===== config.mk =====
export PLATFORM = ihp-sg13g2
export DESIGN_NAME = spi_master_ctrl_flat
export DESIGN_NICKNAME = d
export VERILOG_FILES = /design/src/rtl/spi_pkg.sv /design/src/rtl/spi_master_ctrl_if.sv /design/src/rtl/spi_shift_reg.sv /design/src/rtl/spi_master_ctrl.sv /design/src/flat_wrapper.sv
export SDC_FILE = /design/constraint.sdc
export NUM_CORES = 1
export LEC_CHECK = 0
export ABC_CLOCK_PERIOD_IN_PS = 1400
export BUFFER_PORTS_ARGS = -buffer_cell sg13g2_buf_2
export CAP_MARGIN = 40
export CORE_MARGIN = 24
export CORE_UTILIZATION = 55
export DETAILED_ROUTE_END_ITERATION = 8
export PLACE_DENSITY = 0.8
export SLEW_MARGIN = 20
export SYNTH_ARGS = -nofsm -noshare
export SYNTH_HDL_FRONTEND = slang
export SYNTH_SLANG_ARGS = --single-unit

===== constraint.sdc =====
create_clock -name clk -period 1.4 [get_ports clk]
set_input_delay 0 -clock clk [delete_from_list [all_inputs] [get_ports clk]]
set_output_delay 0 -clock clk [all_outputs]
set_load 0.05 [all_outputs]

===== src/rtl/spi_pkg.sv =====
// rtl/spi_pkg.sv - command encodings and FSM state type shared by the SPI master and slave sides
package spi_pkg;

  localparam logic [1:0] CMD_WR_ADDR = 2'b00;
  localparam logic [1:0] CMD_WR_DATA = 2'b01;
  localparam logic [1:0] CMD_RD_ADDR = 2'b10;
  localparam logic [1:0] CMD_RD_DATA = 2'b11;

  typedef enum logic [2:0] {
    ST_IDLE    = 3'd0,
    ST_LEAD    = 3'd1,
    ST_SHIFT   = 3'd2,
    ST_TURN    = 3'd3,
    ST_CAPTURE = 3'd4,
    ST_GAP     = 3'd5
  } spi_state_t;

endpackage


===== src/rtl/spi_master_ctrl_if.sv =====
// rtl/spi_master_ctrl_if.sv - command/readback bus plus SPI pins of the SPI master controller
interface spi_master_ctrl_if #(parameter int ADDR_SIZE = 8);

  logic                 cmd_valid;
  logic                 cmd_ready;
  logic [1:0]           cmd_type;
  logic [ADDR_SIZE-1:0] cmd_data;
  logic                 rd_valid;
  logic [ADDR_SIZE-1:0] rd_data;
  logic                 busy;
  logic                 SS_n;
  logic                 MOSI;
  logic                 MISO;

  modport master (
    input  cmd_valid, cmd_type, cmd_data, MISO,
    output cmd_ready, rd_valid, rd_data, busy, SS_n, MOSI
  );

  modport slave (
    output cmd_valid, cmd_type, cmd_data, MISO,
    input  cmd_ready, rd_valid, rd_data, busy, SS_n, MOSI
  );

endinterface


===== src/rtl/spi_shift_reg.sv =====
// rtl/spi_shift_reg.sv - parallel-load shift register, serial in at LSB, serial out at MSB
module spi_shift_reg #(
  parameter int WIDTH = 10
) (
  input  logic             clk,
  input  logic             rst_n,
  input  logic             i_load,
  input  logic [WIDTH-1:0] i_load_data,
  input  logic             i_shift,
  input  logic             i_sin,
  output logic [WIDTH-1:0] o_q,
  output logic             o_sout
);

  logic [WIDTH-1:0] r_q;

  always_ff @(posedge clk or negedge rst_n) begin
    if (!rst_n) begin
      r_q <= '0;
    end else if (i_load) begin
      r_q <= i_load_data;
    end else if (i_shift) begin
      r_q <= {r_q[WIDTH-2:0], i_sin};
    end
  end

  assign o_q    = r_q;
  assign o_sout = r_q[WIDTH-1];

endmodule


===== src/rtl/spi_master_ctrl.sv =====
// rtl/spi_master_ctrl.sv - serializes {cmd_type, cmd_data} onto MOSI and captures read data from MISO
module spi_master_ctrl
  import spi_pkg::*;
#(
  parameter int ADDR_SIZE = 8,
  parameter int RD_WAIT   = 2,
  parameter int GAP       = 1
) (
  input  logic              clk,
  input  logic              rst_n,
  spi_master_ctrl_if.master bus
);

  localparam int         W_WIDTH    = ADDR_SIZE + 2;
  localparam logic [3:0] SHIFT_LAST = 4'(W_WIDTH - 1);
  localparam logic [3:0] TURN_LAST  = 4'(RD_WAIT - 1);
  localparam logic [3:0] CAPT_LAST  = 4'(ADDR_SIZE - 1);
  localparam logic [3:0] GAP_LAST   = 4'(GAP - 1);
  localparam spi_state_t ST_DONE    = (GAP == 0) ? ST_IDLE : ST_GAP;
  localparam spi_state_t ST_RD_NEXT = (RD_WAIT == 0) ? ST_CAPTURE : ST_TURN;

  spi_state_t         r_state, w_next;
  logic [3:0]         r_cnt;
  logic               r_is_rd;
  logic               r_ss_n, r_mosi, r_cmd_ready, r_busy, r_rd_valid;
  logic               w_accept, w_last, w_mosi_next, w_shift_w, w_capture;
  logic [W_WIDTH-1:0] w_word_q, w_rd_q;
  logic               w_word_sout, w_rd_sout;
  logic               w_unused;

  assign w_accept  = (r_state == ST_IDLE) && bus.cmd_valid;
  assign w_capture = (r_state == ST_CAPTURE);

  spi_shift_reg #(.WIDTH(W_WIDTH)) u_word (
    .clk         (clk),
    .rst_n       (rst_n),
    .i_load      (w_accept),
    .i_load_data ({bus.cmd_type, bus.cmd_data}),
    .i_shift     (w_shift_w),
    .i_sin       (1'b0),
    .o_q         (w_word_q),
    .o_sout      (w_word_sout)
  );

  spi_shift_reg #(.WIDTH(W_WIDTH)) u_rd (
    .clk         (clk),
    .rst_n       (rst_n),
    .i_load      (1'b0),
    .i_load_data ('0),
    .i_shift     (w_capture),
    .i_sin       (bus.MISO),
    .o_q         (w_rd_q),
    .o_sout      (w_rd_sout)
  );

  assign w_unused = ^{w_word_q[W_WIDTH-1], w_word_q[W_WIDTH-3:0],
                      w_rd_q[W_WIDTH-1:ADDR_SIZE], w_rd_sout};

  // MOSI is registered from the next state, so the bit queued here is the one the slave sees next cycle
  always_comb begin
    w_next      = r_state;
    w_mosi_next = 1'b0;
    w_shift_w   = 1'b0;
    w_last      = 1'b0;
    case (r_state)
      ST_IDLE: begin
        if (bus.cmd_valid) begin
          w_next      = ST_LEAD;
          w_mosi_next = bus.cmd_type[1];
        end
      end
      ST_LEAD: begin
        w_last      = 1'b1;
        w_next      = ST_SHIFT;
        w_mosi_next = w_word_sout;
      end
      ST_SHIFT: begin
        w_last = (r_cnt == SHIFT_LAST);
        if (w_last) begin
          w_next = r_is_rd ? ST_RD_NEXT : ST_DONE;
        end else begin
          w_mosi_next = w_word_q[W_WIDTH-2];
          w_shift_w   = 1'b1;
        end
      end
      ST_TURN: begin
        w_last = (r_cnt == TURN_LAST);
        if (w_last) w_next = ST_CAPTURE;
      end
      ST_CAPTURE: begin
        w_last = (r_cnt == CAPT_LAST);
        if (w_last) w_next = ST_DONE;
      end
      ST_GAP: begin
        w_last = (r_cnt == GAP_LAST);
        if (w_last) w_next = ST_IDLE;
      end
      default: w_next = ST_IDLE;
    endcase
  end

  always_ff @(posedge clk or negedge rst_n) begin
    if (!rst_n) begin
      r_state     <= ST_IDLE;
      r_cnt       <= 4'd0;
      r_is_rd     <= 1'b0;
      r_ss_n      <= 1'b1;
      r_mosi      <= 1'b0;
      r_cmd_ready <= 1'b1;
      r_busy      <= 1'b0;
      r_rd_valid  <= 1'b0;
    end else begin
      r_state <= w_next;
      // Counter is cleared on every state entry and held at zero in IDLE so it never wraps
      if ((w_next != r_state) || (r_state == ST_IDLE)) r_cnt <= 4'd0;
      else                                             r_cnt <= r_cnt + 4'd1;
      if (w_accept) r_is_rd <= (bus.cmd_type == CMD_RD_DATA);
      r_ss_n      <= (w_next == ST_IDLE) || (w_next == ST_GAP);
      r_mosi      <= w_mosi_next;
      r_cmd_ready <= (w_next == ST_IDLE);
      r_busy      <= (w_next != ST_IDLE);
      r_rd_valid  <= w_capture && w_last;
    end
  end

  assign bus.SS_n      = r_ss_n;
  assign bus.MOSI      = r_mosi;
  assign bus.cmd_ready = r_cmd_ready;
  assign bus.busy      = r_busy;
  assign bus.rd_valid  = r_rd_valid;
  assign bus.rd_data   = w_rd_q[ADDR_SIZE-1:0];

endmodule


===== src/flat_wrapper.sv =====
// flat-port wrapper written by rule: the top's interface ports become plain ports
module spi_master_ctrl_flat import spi_pkg::*;
#(
  parameter int ADDR_SIZE = 8,
  parameter int RD_WAIT   = 2,
  parameter int GAP       = 1
)
  (clk, rst_n, bus_cmd_valid, bus_cmd_type, bus_cmd_data, bus_MISO, bus_cmd_ready, bus_rd_valid, bus_rd_data, bus_busy, bus_SS_n, bus_MOSI);
  spi_master_ctrl_if #(.ADDR_SIZE(ADDR_SIZE)) bus_i ();
  input  logic clk;
  input  logic rst_n;
  input wire logic [$bits(bus_i.cmd_valid)-1:0] bus_cmd_valid;
  input wire logic [$bits(bus_i.cmd_type)-1:0] bus_cmd_type;
  input wire logic [$bits(bus_i.cmd_data)-1:0] bus_cmd_data;
  input wire logic [$bits(bus_i.MISO)-1:0] bus_MISO;
  output wire logic [$bits(bus_i.cmd_ready)-1:0] bus_cmd_ready;
  output wire logic [$bits(bus_i.rd_valid)-1:0] bus_rd_valid;
  output wire logic [$bits(bus_i.rd_data)-1:0] bus_rd_data;
  output wire logic [$bits(bus_i.busy)-1:0] bus_busy;
  output wire logic [$bits(bus_i.SS_n)-1:0] bus_SS_n;
  output wire logic [$bits(bus_i.MOSI)-1:0] bus_MOSI;
  assign bus_i.cmd_valid = bus_cmd_valid;
  assign bus_i.cmd_type = bus_cmd_type;
  assign bus_i.cmd_data = bus_cmd_data;
  assign bus_i.MISO = bus_MISO;
  assign bus_cmd_ready = bus_i.cmd_ready;
  assign bus_rd_valid = bus_i.rd_valid;
  assign bus_rd_data = bus_i.rd_data;
  assign bus_busy = bus_i.busy;
  assign bus_SS_n = bus_i.SS_n;
  assign bus_MOSI = bus_i.MOSI;
  spi_master_ctrl #(.ADDR_SIZE(ADDR_SIZE), .RD_WAIT(RD_WAIT), .GAP(GAP)) u_core (.clk(clk), .rst_n(rst_n), .bus(bus_i));
endmodule

# [Word level (Yosys, flattened, before mapping)]
# Cells that the tools add are included.
[word_totals] in_bits=14 register_bits=31 output_inout_bits=13 word_cells=47
[classes] reduce_logical=9 muxes=16 add_sub_neg=1 n_eq_ne=11
[op_table] operator="two-way mux 10 bit" count=2
[op_table] operator="two-way mux 3 bit" count=6
[op_table] operator="one-hot mux 3 bit (6 select lines)" count=1
[op_table] operator="equality test 3 bit (second input constant)" count=3
[op_table] operator="equality test 3 x 2 -> 1 bit (second input constant)" count=2
[op_table] operator="zero test 3 bit" count=2
[op_table] operator="one-hot mux 1 bit (5 select lines)" count=1
[op_table] operator="adder 4 x 1 -> 4 bit (second input constant)" count=1
[op_table] operator="equality test 4 x 1 -> 1 bit (second input constant)" count=1
[op_table] operator="equality test 4 x 3 -> 1 bit (second input constant)" count=1
[op_table] operator="equality test 4 bit (second input constant)" count=1
[op_table] operator="zero test 4 bit" count=1
[op_table] operator="two-way mux 1 bit" count=4
[op_table] operator="two-way mux 4 bit" count=1
[op_table] operator="equality test 3 x 1 -> 1 bit (second input constant)" count=1
[op_table] operator="!= test 3 bit" count=1
[op_table] operator="one-hot mux 1 bit (3 select lines)" count=1
[op_table] operator="nonzero test 3 bit" count=1
[op_table] operator="equality test 2 bit (second input constant)" count=1
[op_table] operator="logical AND 1 bit" count=2
[op_table] operator="logical OR 1 bit" count=2
[op_table] operator="nonzero test 2 bit" count=1

# [Logic depth before layout (Yosys ltp)]
# Gate-level depths: netlist of run 1.
[logic_depth] ltp_word=6 mapped_depth=7 mapped_depth_nobuf=5

# [Cells and area by module]
# A second synthesis of run 1 with hierarchy kept.
[unflattened] hier_cells=159 hier_area_um2=3309.3
[by_module_without_submodules] mod="spi_shift_reg" instances=2 area_each_um2=914.5 seq_area_each_um2=489.9 cells_per_inst=33
[by_module_without_submodules] mod="spi_master_ctrl" instances=1 area_each_um2=1480.4 seq_area_each_um2=636.9 cells_per_inst=93

# [Worst setup path before layout of run 1]
# Ideal clock, no wire load.
[synth_timing] kind="register to register" start="reg u_core.r_cnt[1]" end="reg u_core.r_cnt[3]" setup_time_ns=0.119 stages_incl_launch_ff=7 arrival_time_ns=1.018 t_required_ns=1.281 path_buffers=1 setup_slack_ns=0.263 period_less_slack_ns=1.137 path_cell_list="dfrbpq_1 -> or2_1 -> buf_4 -> or3_1 -> a221oi_1 -> nor3_1 -> a21o_1"
[synth_between] elab_chain_len=6 word_cells_on_any_way=13 classes_between="add/sub (1); eq/ne (4); mux (6); reduce/logical (2)"
[synth_lines] element="start, declared" line_no="spi_master_ctrl.sv:23" rtl="logic [3:0] r_cnt;"
[synth_lines] element="start signal, assigned" line_no="spi_master_ctrl.sv:116" rtl="else r_cnt <= r_cnt + 4'd1;"
[synth_lines] element="equality test 4 x 3 -> 1 bit, or another cell as far along" line_no="spi_master_ctrl.sv:91" rtl="w_last = (r_cnt == CAPT_LAST);"
[synth_lines] element="two-way mux 3 bit (on tied branches)"
[synth_lines] element="one-hot mux 3 bit (6 select lines)" line_no="spi_master_ctrl.sv:65" rtl="case (r_state)"
[synth_lines] element="!= test 3 bit" line_no="spi_master_ctrl.sv:115" rtl="if ((w_next != r_state) || (r_state == ST_IDLE)) r_cnt <= 4'd0;"
[synth_lines] element="logical OR 1 bit" line_no="spi_master_ctrl.sv:115"
[synth_lines] element="two-way mux 4 bit *" line_no="spi_master_ctrl.sv:115"
# Mark *: on every way between the ends. The rest lies on a longest branch, timed or not.
# A chain may end at the register's enable or synchronous reset.

# [Worst setup path after layout of run 1]
[layout_timing] start="reg u_core.r_cnt[3]" end="reg u_core.r_ss_n (netlist: u_core.bus.SS_n)"
[layout_between] elab_chain_len=5 word_cells_on_any_way=12 classes_between="eq/ne (4); mux (5); reduce/logical (3)"
[layout_lines] element="equality test 4 x 3 -> 1 bit, or another cell as far along" line_no="spi_master_ctrl.sv:91"
[layout_lines] element="two-way mux 3 bit (on tied branches)"
[layout_lines] element="one-hot mux 3 bit (6 select lines) *" line_no="spi_master_ctrl.sv:65"
[layout_lines] element="equality test 3 bit / zero test 3 bit (equally long branches)" line_no="spi_master_ctrl.sv:118" rtl="r_ss_n <= (w_next == ST_IDLE) || (w_next == ST_GAP);"
[layout_lines] element="logical OR 1 bit *" line_no="spi_master_ctrl.sv:118"
[layout_lines] element="end signal, assigned" line_no="spi_master_ctrl.sv:118"
[layout_lines] element="end, declared" line_no="spi_master_ctrl.sv:25" rtl="logic r_ss_n, r_mosi, r_cmd_ready, r_busy, r_rd_valid;"
# Marks and branches as above.

==> impl_metrics.py, run 1 <==
metrics = {
    "global_route": {
        "grt_max_degree": 9,
        "gr-total-overflow": 0,
        "use_metal3_pct": 7.80,
        "metal2_usage_pct": 13.5,
        "first_global_vias": 1215,
        "use_metal4_pct": 0.305,
        "grt_pass1_wl_um": 7700,
        "gr-usage-all-layers_pct": 5.23,
        "grt-busiest-layer": "Metal2",
        "antenna_found_initial": 0,
    },
    "layout": {
        "diodes": 0,
        "syn_to_final_growth_pct": 21.7,
        "drive_above_1_share_pct": 20.7,
        "num-nets-final": 208,
        "instances_no_fill": 193,
    },
    "synthesis": {
        "ys_ff_latch": 31,
        "synthFlopType": "dfrbpq_1",
        "seq_area_frac_synth_pct": 58.1,
        "yosysTopAreaCellShare_pct": 58.1,
        "syn_area_mm2": 0.00261,
        "synth.most_common_cell": "dfrbpq_1",
        "yosys-top-cells-area": "dfrbpq_1, mux2_1, nand2_1, nor2_1, a22oi_1",
        "synth_cell_types": 24,
        "avgSynthCellArea_um2": 19.1,
        "postSynthCellCount": 137,
        "yosysWarnings": 1,
        "yosysTopAreaCell": "dfrbpq_1",
        "synth_commonest_cells": "dfrbpq_1, nand2_1, mux2_1",
        "syn-num-nets": 151,
    },
    "routing": {
        "vias": 1174,
        "antenna_left": 0,
        "drtIter0Drc": 138,
        "via_per_inst": 6.08,
        "wire_per_inst_um": 25.2,
        "wl_um": 4850,
        "drt_pass1_iterations": 4,
        "remaining_drc_errors": 0,
    },
    "die": {
        "core_area_mm2": 0.00441,
        "row_count": 17,
        "tap_cells": 0,
        "die_x_um": 117,
        "die_area_mm2": 0.0137,
        "io_pins": 27,
        "die_h_um": 117,
        "initial_core_util_pct": 59.3,
    },
    "placement": {
        "pre_cts_ws_ns": 0.152,
        "port_buffers": 26,
        "gp_congestion": 0.525,
        "dp_cells": 170,
        "hpwl_um": 3530,
    },
    "sta": {
        "fin_setup_tns_ns": 0,
        "min_period_over_period_pct": 91.5,
        "drv_fanout": 0,
        "fmax_mhz": 780,
        "skew_ns": 0.00888,
        "drv_slew": 0,
        "finalHoldViolCount": 0,
        "rsz0062_at_grt": "no",
        "worst_slew_pin_slew_ns": 0.342,
        "slew_headroom_pct": 86.4,
        "setup_violations": 0,
        "fin_ws_ns": 0.118,
        "fin_crit_ns": 1.28,
    },
    "critical_path": {
        "cp-end-kind": "register",
        "crit_path_start_kind": "register",
        "rr_worst_depth": 5,
        "cp.required_ns": 1.52,
        "worstPathMaxFanout": 5,
        "crit_type": "reg -> reg",
        "crit_arrival_ns": 1.40,
    },
    "job": {
        "cap_violations": 0,
    },
    "outcome": {
        "status": "completed",
    },
    "cts": {
        "cts_root_buf": "buf_2",
        "clock_latency_ns": 0.24,
        "cts_buffers": 9,
        "cts_buffer_depth": 2,
        "clk_pin_slew_ns": 0.06,
        "ctsResizeCount": 0,
        "cts_tree": "built",
        "cts.sinks": 31,
        "htree_levels": 3,
    },
    "pwr": {
        "peakVddDrop_mv": 25.4,
        "powerDensity_mw_per_mm2": 1080,
        "p_total_uw": 3420,
        "p_leak_uw": 0.0982,
    },
    "hold_path": {
        "hp-class": "in -> reg",
        "holdPathStages": 4,
    },
}
==> power by group <==
part / switching, uW / internal, uW / total, uW
combinational: 726 / 490 / 1220
clock: 194 / 128 / 321
sequential: 169 / 1720 / 1890
==> registers in the layout, indices dropped and copies added, names as in the netlist <==
name                  count
u_core.bus.MOSI           1
u_core.bus.SS_n           1
u_core.bus.busy           1
u_core.bus.cmd_ready      1
u_core.bus.rd_valid       1
u_core.r_cnt              4
u_core.r_is_rd            1
u_core.r_state            3
u_core.u_rd.o_q           8
u_core.u_word.o_q        10
==> per-layer routing <==
layer   share of wire [%]  up-vias  routed length (um)
Metal5                  0        -                   0
Metal4                6.2        0                 302
Metal3                 43       40                2070
Metal2                 51      521                2490
Metal1                  -      613                   -
==> final cells by class <==
class                   instances  area [um^2]
repair buffers                 50          523
multi-input cells              92          998
clock buffers                   9         81.6
clock inverters                 1         5.44
flip-flops and latches         31         1520
fillers                       197         1230
inverters                      10         54.4
==> worst paths after layout <==
kind | start | to | slack (ns)
min | bus_cmd_valid | u_core.bus.MOSI | 0.13
min reg2reg | u_core.u_word.o_q[6] | u_core.u_word.o_q[6] | 0.29
max reg2reg | u_core.r_cnt[3] | u_core.bus.SS_n | 0.12
max in group asynchronous | rst_n | u_core.r_state[0] | 0.72
min in group asynchronous | rst_n | u_core.u_rd.o_q[0] | 0.35
max | u_core.r_cnt[3] | u_core.bus.SS_n | 0.12
==> layout by cell type (no fill, tap or decap), drive strengths merged, types with 4 or more instances in the layout <==
cell         instances
buf                 47
dfrbpq              31
nand2               18
mux2                13
dlygate4sd3         12
inv                 11
nor2                 9
a22oi                6
nand2b               4
a21o                 4
a221oi               4
nor3                 4
nand3                4
and2                 4
o21ai                4
or3                  4
==> cells by family after synthesis <==
kind of cell	synth area share, %
mux	9.02
flops	58.1
xor+xnor	1.67
simple gates	18.4
compound gates	9.08
buf+inv	3.75
==> critical path: stages, from the launching register on <==
cell and delay (ns):
dfrbpq_1 0.22, nor4_1 0.28, nor3_1 0.10, or3_1 0.17, nor2_1 0.17, mux2_1 0.21
==> through the flow <==
stage          instance area, um^2  utilization (%)  hold WS (ns)
6_report                      3180             72.1         0.133
5_1_grt                       3180             72.1         0.137
4_1_cts                       3170             71.9         0.127
3_5_place_dp                  2890             65.5         0.190
3_3_place_gp                  2890             65.5         0.176
2_1_floorplan                 2610                -        0.0970
==> what timing repair did <==
action,4_1_cts,5_1_grt
endpoints found under the setup margin,0,3
hold buffers,12,0
setup buffers,0,1
endpoints found under the hold margin,15,0
Note: power is estimated with default switching activity, not from simulation.
==> inputs of run 2 (changes only) <==
PLACE_DENSITY = 0.92   (was 0.8)
==> run 2 against run 1 <==
Power fell by 0.61%. Routed wire length fell by 4.0%. Hold slack improved by 0.030 ns. Clock power fell by 4%. Via count fell by 2.9%. Clock skew rose by 0.0028 ns. Highest routed layer unchanged.
==> impl_metrics.py, run 2 (synthesis results as in run 1) <==
metrics = {
    "layout": {
        "syn_to_final_growth_pct": 21.0,
        "fillers": 197,
        "largest_reg_flops": 10,
        "diodes": 0,
        "num-nets-final": 206,
        "final_cell_mix": "buf_2, dfrbpq_1, nand2_1",
        "final_common_cell": "buf_2",
        "final_util_pct": 71.7,
        "drive_above_1_share_pct": 20.4,
    },
    "routing": {
        "wire_per_inst_um": 24.4,
        "drt_pass1_iterations": 4,
        "antenna_left": 0,
        "remaining_drc_errors": 0,
        "wl_metal2_um": 2600,
        "dr_wl_metal4_um": 170,
        "vias": 1140,
        "wl_metal3_um": 1880,
        "drtIter0Drc": 124,
        "via_per_inst": 5.97,
        "wl_um": 4660,
    },
    "die": {
        "core_area_mm2": 0.00441,
        "io_pins": 27,
        "initial_core_util_pct": 59.3,
        "die_h_um": 117,
        "die_area_mm2": 0.0137,
        "tap_cells": 0,
        "die_x_um": 117,
        "row_count": 17,
    },
    "pwr": {
        "seqPwrFrac_pct": 55.5,
        "combPwrFrac_pct": 35.4,
        "internal_power_uw": 2330,
        "peakVddDrop_mv": 8.49,
        "power_switching_share_pct": 31.5,
        "powerDensity_mw_per_mm2": 1080,
        "p_clk_share_pct": 9.1,
        "p_leak_uw": 0.101,
        "p_sw_uw": 1070,
    },
    "sta": {
        "rsz0062_at_grt": "no",
        "setup_violations": 0,
        "fin_crit_ns": 1.26,
        "drv_fanout": 0,
        "fin_setup_tns_ns": 0,
        "worst_slew_pin_slew_ns": 0.334,
        "skew_ns": 0.0116,
        "fmax_mhz": 793,
        "drv_slew": 0,
        "slew_headroom_pct": 86.7,
        "finalHoldViolCount": 0,
        "min_period_over_period_pct": 90.1,
        "fin_hold_ws_ns": 0.164,
    },
    "global_route": {
        "gr-total-overflow": 0,
        "gr-usage-all-layers_pct": 5.13,
        "first_global_vias": 1187,
        "grt_max_degree": 9,
        "grt_pass1_wl_um": 7700,
        "antenna_found_initial": 0,
    },
    "critical_path": {
        "cp.required_ns": 1.51,
        "crit_type": "reg -> reg",
        "worstPathMaxFanout": 5,
        "crit_arrival_ns": 1.37,
        "crit_path_start_kind": "register",
        "r2r_slack_ns": 0.14,
        "cp-end-kind": "register",
    },
    "placement": {
        "gp_congestion": 0.504,
        "hpwl_um": 3480,
        "port_buffers": 26,
    },
    "cts": {
        "cts_buffers": 9,
        "ctsResizeCount": 0,
        "cts.sinks": 31,
        "cts_tree": "built",
        "htree_levels": 3,
        "cts_root_buf": "buf_2",
        "clock_latency_ns": 0.23,
        "clk_pin_slew_ns": 0.05,
        "cts_buffer_depth": 2,
    },
    "hold_path": {
        "hp-class": "in -> reg",
    },
    "outcome": {
        "status": "completed",
    },
    "job": {
        "cap_violations": 0,
    },
}
run 2: path summary, 6_finish.rpt:
check / from / to / depth (start not counted)
max in group asynchronous: rst_n / u_core.u_rd.o_q[1] / 4
min in group asynchronous: rst_n / u_core.u_word.o_q[9] / 2
worst min register to register: u_core.u_word.o_q[7] / u_core.u_word.o_q[7] / 2
worst max-delay path: u_core.r_cnt[3] / u_core.bus.SS_n / 5
worst min-delay path: bus_cmd_valid / u_core.u_word.o_q[1] / 3
worst max register to register: u_core.r_cnt[3] / u_core.bus.SS_n / 5
run 2: area by class of cell:
type / instances / area [um^2] / share of cell area [%]
timing repair buffer: 48 / 506 / 16.0
clock buffer: 9 / 81.6 / 2.58
clock inverter: 1 / 5.44 / 0.172
multi-input combinational: 92 / 998 / 31.5
sequential: 31 / 1520 / 48.0
inverter: 10 / 54.4 / 1.72
run 2: stage by stage:
step                      cells  power (uW)  instance area, um^2  setup WS [ns]
after floorplan             137        2740                 2610          0.263
after global placement      168        3000                 2870          0.222
after detailed placement    168        3060                 2870          0.151
after CTS                   190        3390                 3160          0.142
after global routing        191        3600                 3160         0.0364
final                       191        3400                 3160          0.138
run 2: metal layers:
| metal | up-vias | track usage (%) | part of all wire, % |
|---|---|---|---|
| Metal5 | - | 0 | 0 |
| Metal4 | 0 | 0 | 3.6 |
| Metal2 | 511 | 14.1 | 56 |
| Metal3 | 23 | 7.28 | 40 |
| Metal1 | 606 | - | - |
run 2: power by group through the flow:
stage	combinational, uW	clock [uW]	sequential [uW]
5_1_grt	1320	364	1920
2_1_floorplan	664	0	2080
6_report	1210	309	1890
4_1_cts	1190	317	1890
3_5_place_dp	1160	0	1900
3_3_place_gp	1120	0	1880
run 2: critical path, stage by stage (launching register included):
cell      delay, ns
dfrbpq_1       0.22
nor4_1         0.29
nor3_1         0.10
or3_1          0.17
nor2_1         0.18
mux2_1         0.20
run 2: repair_timing:
item / CTS / global route
endpoints found under the hold margin: 15 / 0
hold buffers: 12 / 0
setup buffers: 0 / 1
endpoints found under the setup margin: 0 / 1
==> inputs of run 3 (changes only) <==
ABC_CLOCK_PERIOD_IN_PS = 1150   (was 1400)
CORE_UTILIZATION = 49   (was 55)
PLACE_DENSITY = 0.87   (was 0.92)
clock period = 1.15 ns   (was 1.4 ns; I/O delays follow)
==> run 3 against run 2 <==
The run now ends with setup timing unresolved. Combinational power rose by 34%. Register-to-register slack got worse by 0.16 ns. Sequential power grew 23%. Clock skew down 0.0060 ns. Routed wire length up 15%. First-iteration DRC count up 31%. Final cell count up 4.7%. Hold slack got worse by 0.14 ns. Clock power up 73%. Maximum frequency rose by 7.6%. Critical path type unchanged. Critical endpoint is now u_core.r_cnt[3]. Highest routed layer is now Metal5.
==> impl_metrics.py, run 3 (synthesis results as in run 1) <==
metrics = {
    "outcome": {
        "status": "complete, but fails checks",
        "violations": "setup timing",
    },
    "sta": {
        "fin_hold_ws_ns": 0.0284,
        "setup_violations": 2,
        "fin_setup_tns_ns": -0.0349,
        "min_period_over_period_pct": 102,
        "rsz0062_at_grt": "yes",
        "fin_ws_ns": -0.0223,
        "finalHoldViolCount": 0,
        "skew_ns": 0.00567,
        "drv_slew": 0,
        "worst_slew_pin_slew_ns": 0.220,
        "slew_headroom_pct": 91.2,
        "fin_crit_ns": 1.17,
        "drv_fanout": 0,
        "fmax_mhz": 853,
    },
    "routing": {
        "vias": 1322,
        "wl_um": 5340,
        "drt_pass1_iterations": 4,
        "antenna_left": 0,
        "wire_per_inst_um": 26.7,
        "drtIter0Drc": 162,
        "via_per_inst": 6.61,
        "remaining_drc_errors": 0,
    },
    "layout": {
        "drive_above_1_share_pct": 27.0,
        "syn_to_final_growth_pct": 28.2,
        "num-nets-final": 215,
        "largest_reg_flops": 10,
        "final_util_pct": 67.5,
        "diodes": 0,
        "final_cell_mix": "buf_2, dfrbpq_1, nand2_1",
    },
    "die": {
        "tap_cells": 0,
        "die_x_um": 121,
        "die_area_mm2": 0.0147,
        "die_h_um": 121,
        "core_area_mm2": 0.00496,
        "initial_core_util_pct": 52.7,
        "io_pins": 27,
        "row_count": 18,
    },
    "hold_path": {
        "hp-class": "in -> async",
    },
    "critical_path": {
        "cp.required_ns": 1.25,
        "cp-end-kind": "register",
        "crit_arrival_ns": 1.28,
        "worstPathMaxFanout": 7,
        "crit_path_start_kind": "register",
        "crit_type": "reg -> reg",
    },
    "cts": {
        "cts_root_buf": "buf_4",
        "clock_latency_ns": 0.22,
        "clk_pin_slew_ns": 0.04,
        "cts_buffers": 9,
        "cts.sinks": 31,
        "cts_buffer_depth": 2,
        "cts_tree": "built",
        "htree_levels": 3,
    },
    "global_route": {
        "antenna_found_initial": 0,
        "grt-busiest-layer": "Metal2",
        "first_global_vias": 1230,
        "metal2_usage_pct": 13.5,
        "gr-usage-all-layers_pct": 5.03,
        "grt_pass1_wl_um": 7800,
        "use_metal4_pct": 0,
        "use_metal3_pct": 7.40,
        "grt_max_degree": 9,
        "gr-total-overflow": 0,
    },
    "pwr": {
        "peakVddDrop_mv": 11.0,
        "p_total_uw": 4490,
        "powerDensity_mw_per_mm2": 1340,
        "p_leak_uw": 0.126,
    },
    "placement": {
        "port_buffers": 26,
        "hpwl_um": 3660,
        "gp_congestion": 0.486,
    },
    "job": {
        "cap_violations": 0,
    },
}
## run 3: power by group
part           internal, uW  switching (uW)
clock network           288             247
registers              2110             227
logic                   669             952
## run 3: routing by layer
| metal | wire, um | up-vias |
|---|---|---|
| Metal4 | 431 | 16 |
| Metal3 | 2200 | 89 |
| Metal2 | 2650 | 588 |
| Metal1 | - | 629 |
| Metal5 | 56 | - |
## run 3: stage by stage
| stage | worst slack, ns | cells | cell area (um^2) |
|---|---|---|---|
| after detailed placement | -0.0136 | 177 | 2960 |
| final | -0.0223 | 200 | 3350 |
| after CTS | 0.0164 | 198 | 3290 |
| after global routing | -0.0748 | 200 | 3350 |
| after floorplan | 0.0130 | 137 | 2610 |
| after global placement | 0.0199 | 177 | 2960 |
## run 3: layout make-up
cell class / count / area [um^2]
Clock inverter: 1 / 5.44
Inverter: 10 / 56.2
Clock buffer: 9 / 131
Sequential cell: 31 / 1520
Multi-Input combinational cell: 92 / 1050
Timing Repair Buffer: 57 / 588
Fill cell: 220 / 1610
## run 3: path summary, 6_finish.rpt
check,from,endpoint,slack (ns),cells past startpoint
worst max register to register,u_core.r_cnt[1],u_core.r_cnt[3],-0.02,6
worst max-delay path,u_core.r_cnt[1],u_core.r_cnt[3],-0.02,6
min in group clk,bus_cmd_valid,u_core.r_is_rd,0.19,5
max in group asynchronous,rst_n,u_core.u_word.o_q[7],0.83,2
worst min-delay path,rst_n,u_core.u_rd.o_q[6],0.03,1
worst min register to register,u_core.u_word.o_q[5],u_core.u_word.o_q[5],0.29,2
## run 3: repair_timing
action | in CTS | in global routing
endpoints found under the hold margin | 11 | 0
pin swaps | 0 | 2
hold buffers | 11 | 0
endpoints found under the setup margin | 3 | 14
setup buffers | 0 | 2
gates resized for setup | 1 | 12
## run 3: worst max-delay path, stage by stage, from the launching register on
cell      delay (ns)
dfrbpq_2        0.20
or2_2           0.18
or3_1           0.18
a221oi_1        0.16
buf_2           0.16
nor3_1          0.06
a21o_1          0.12
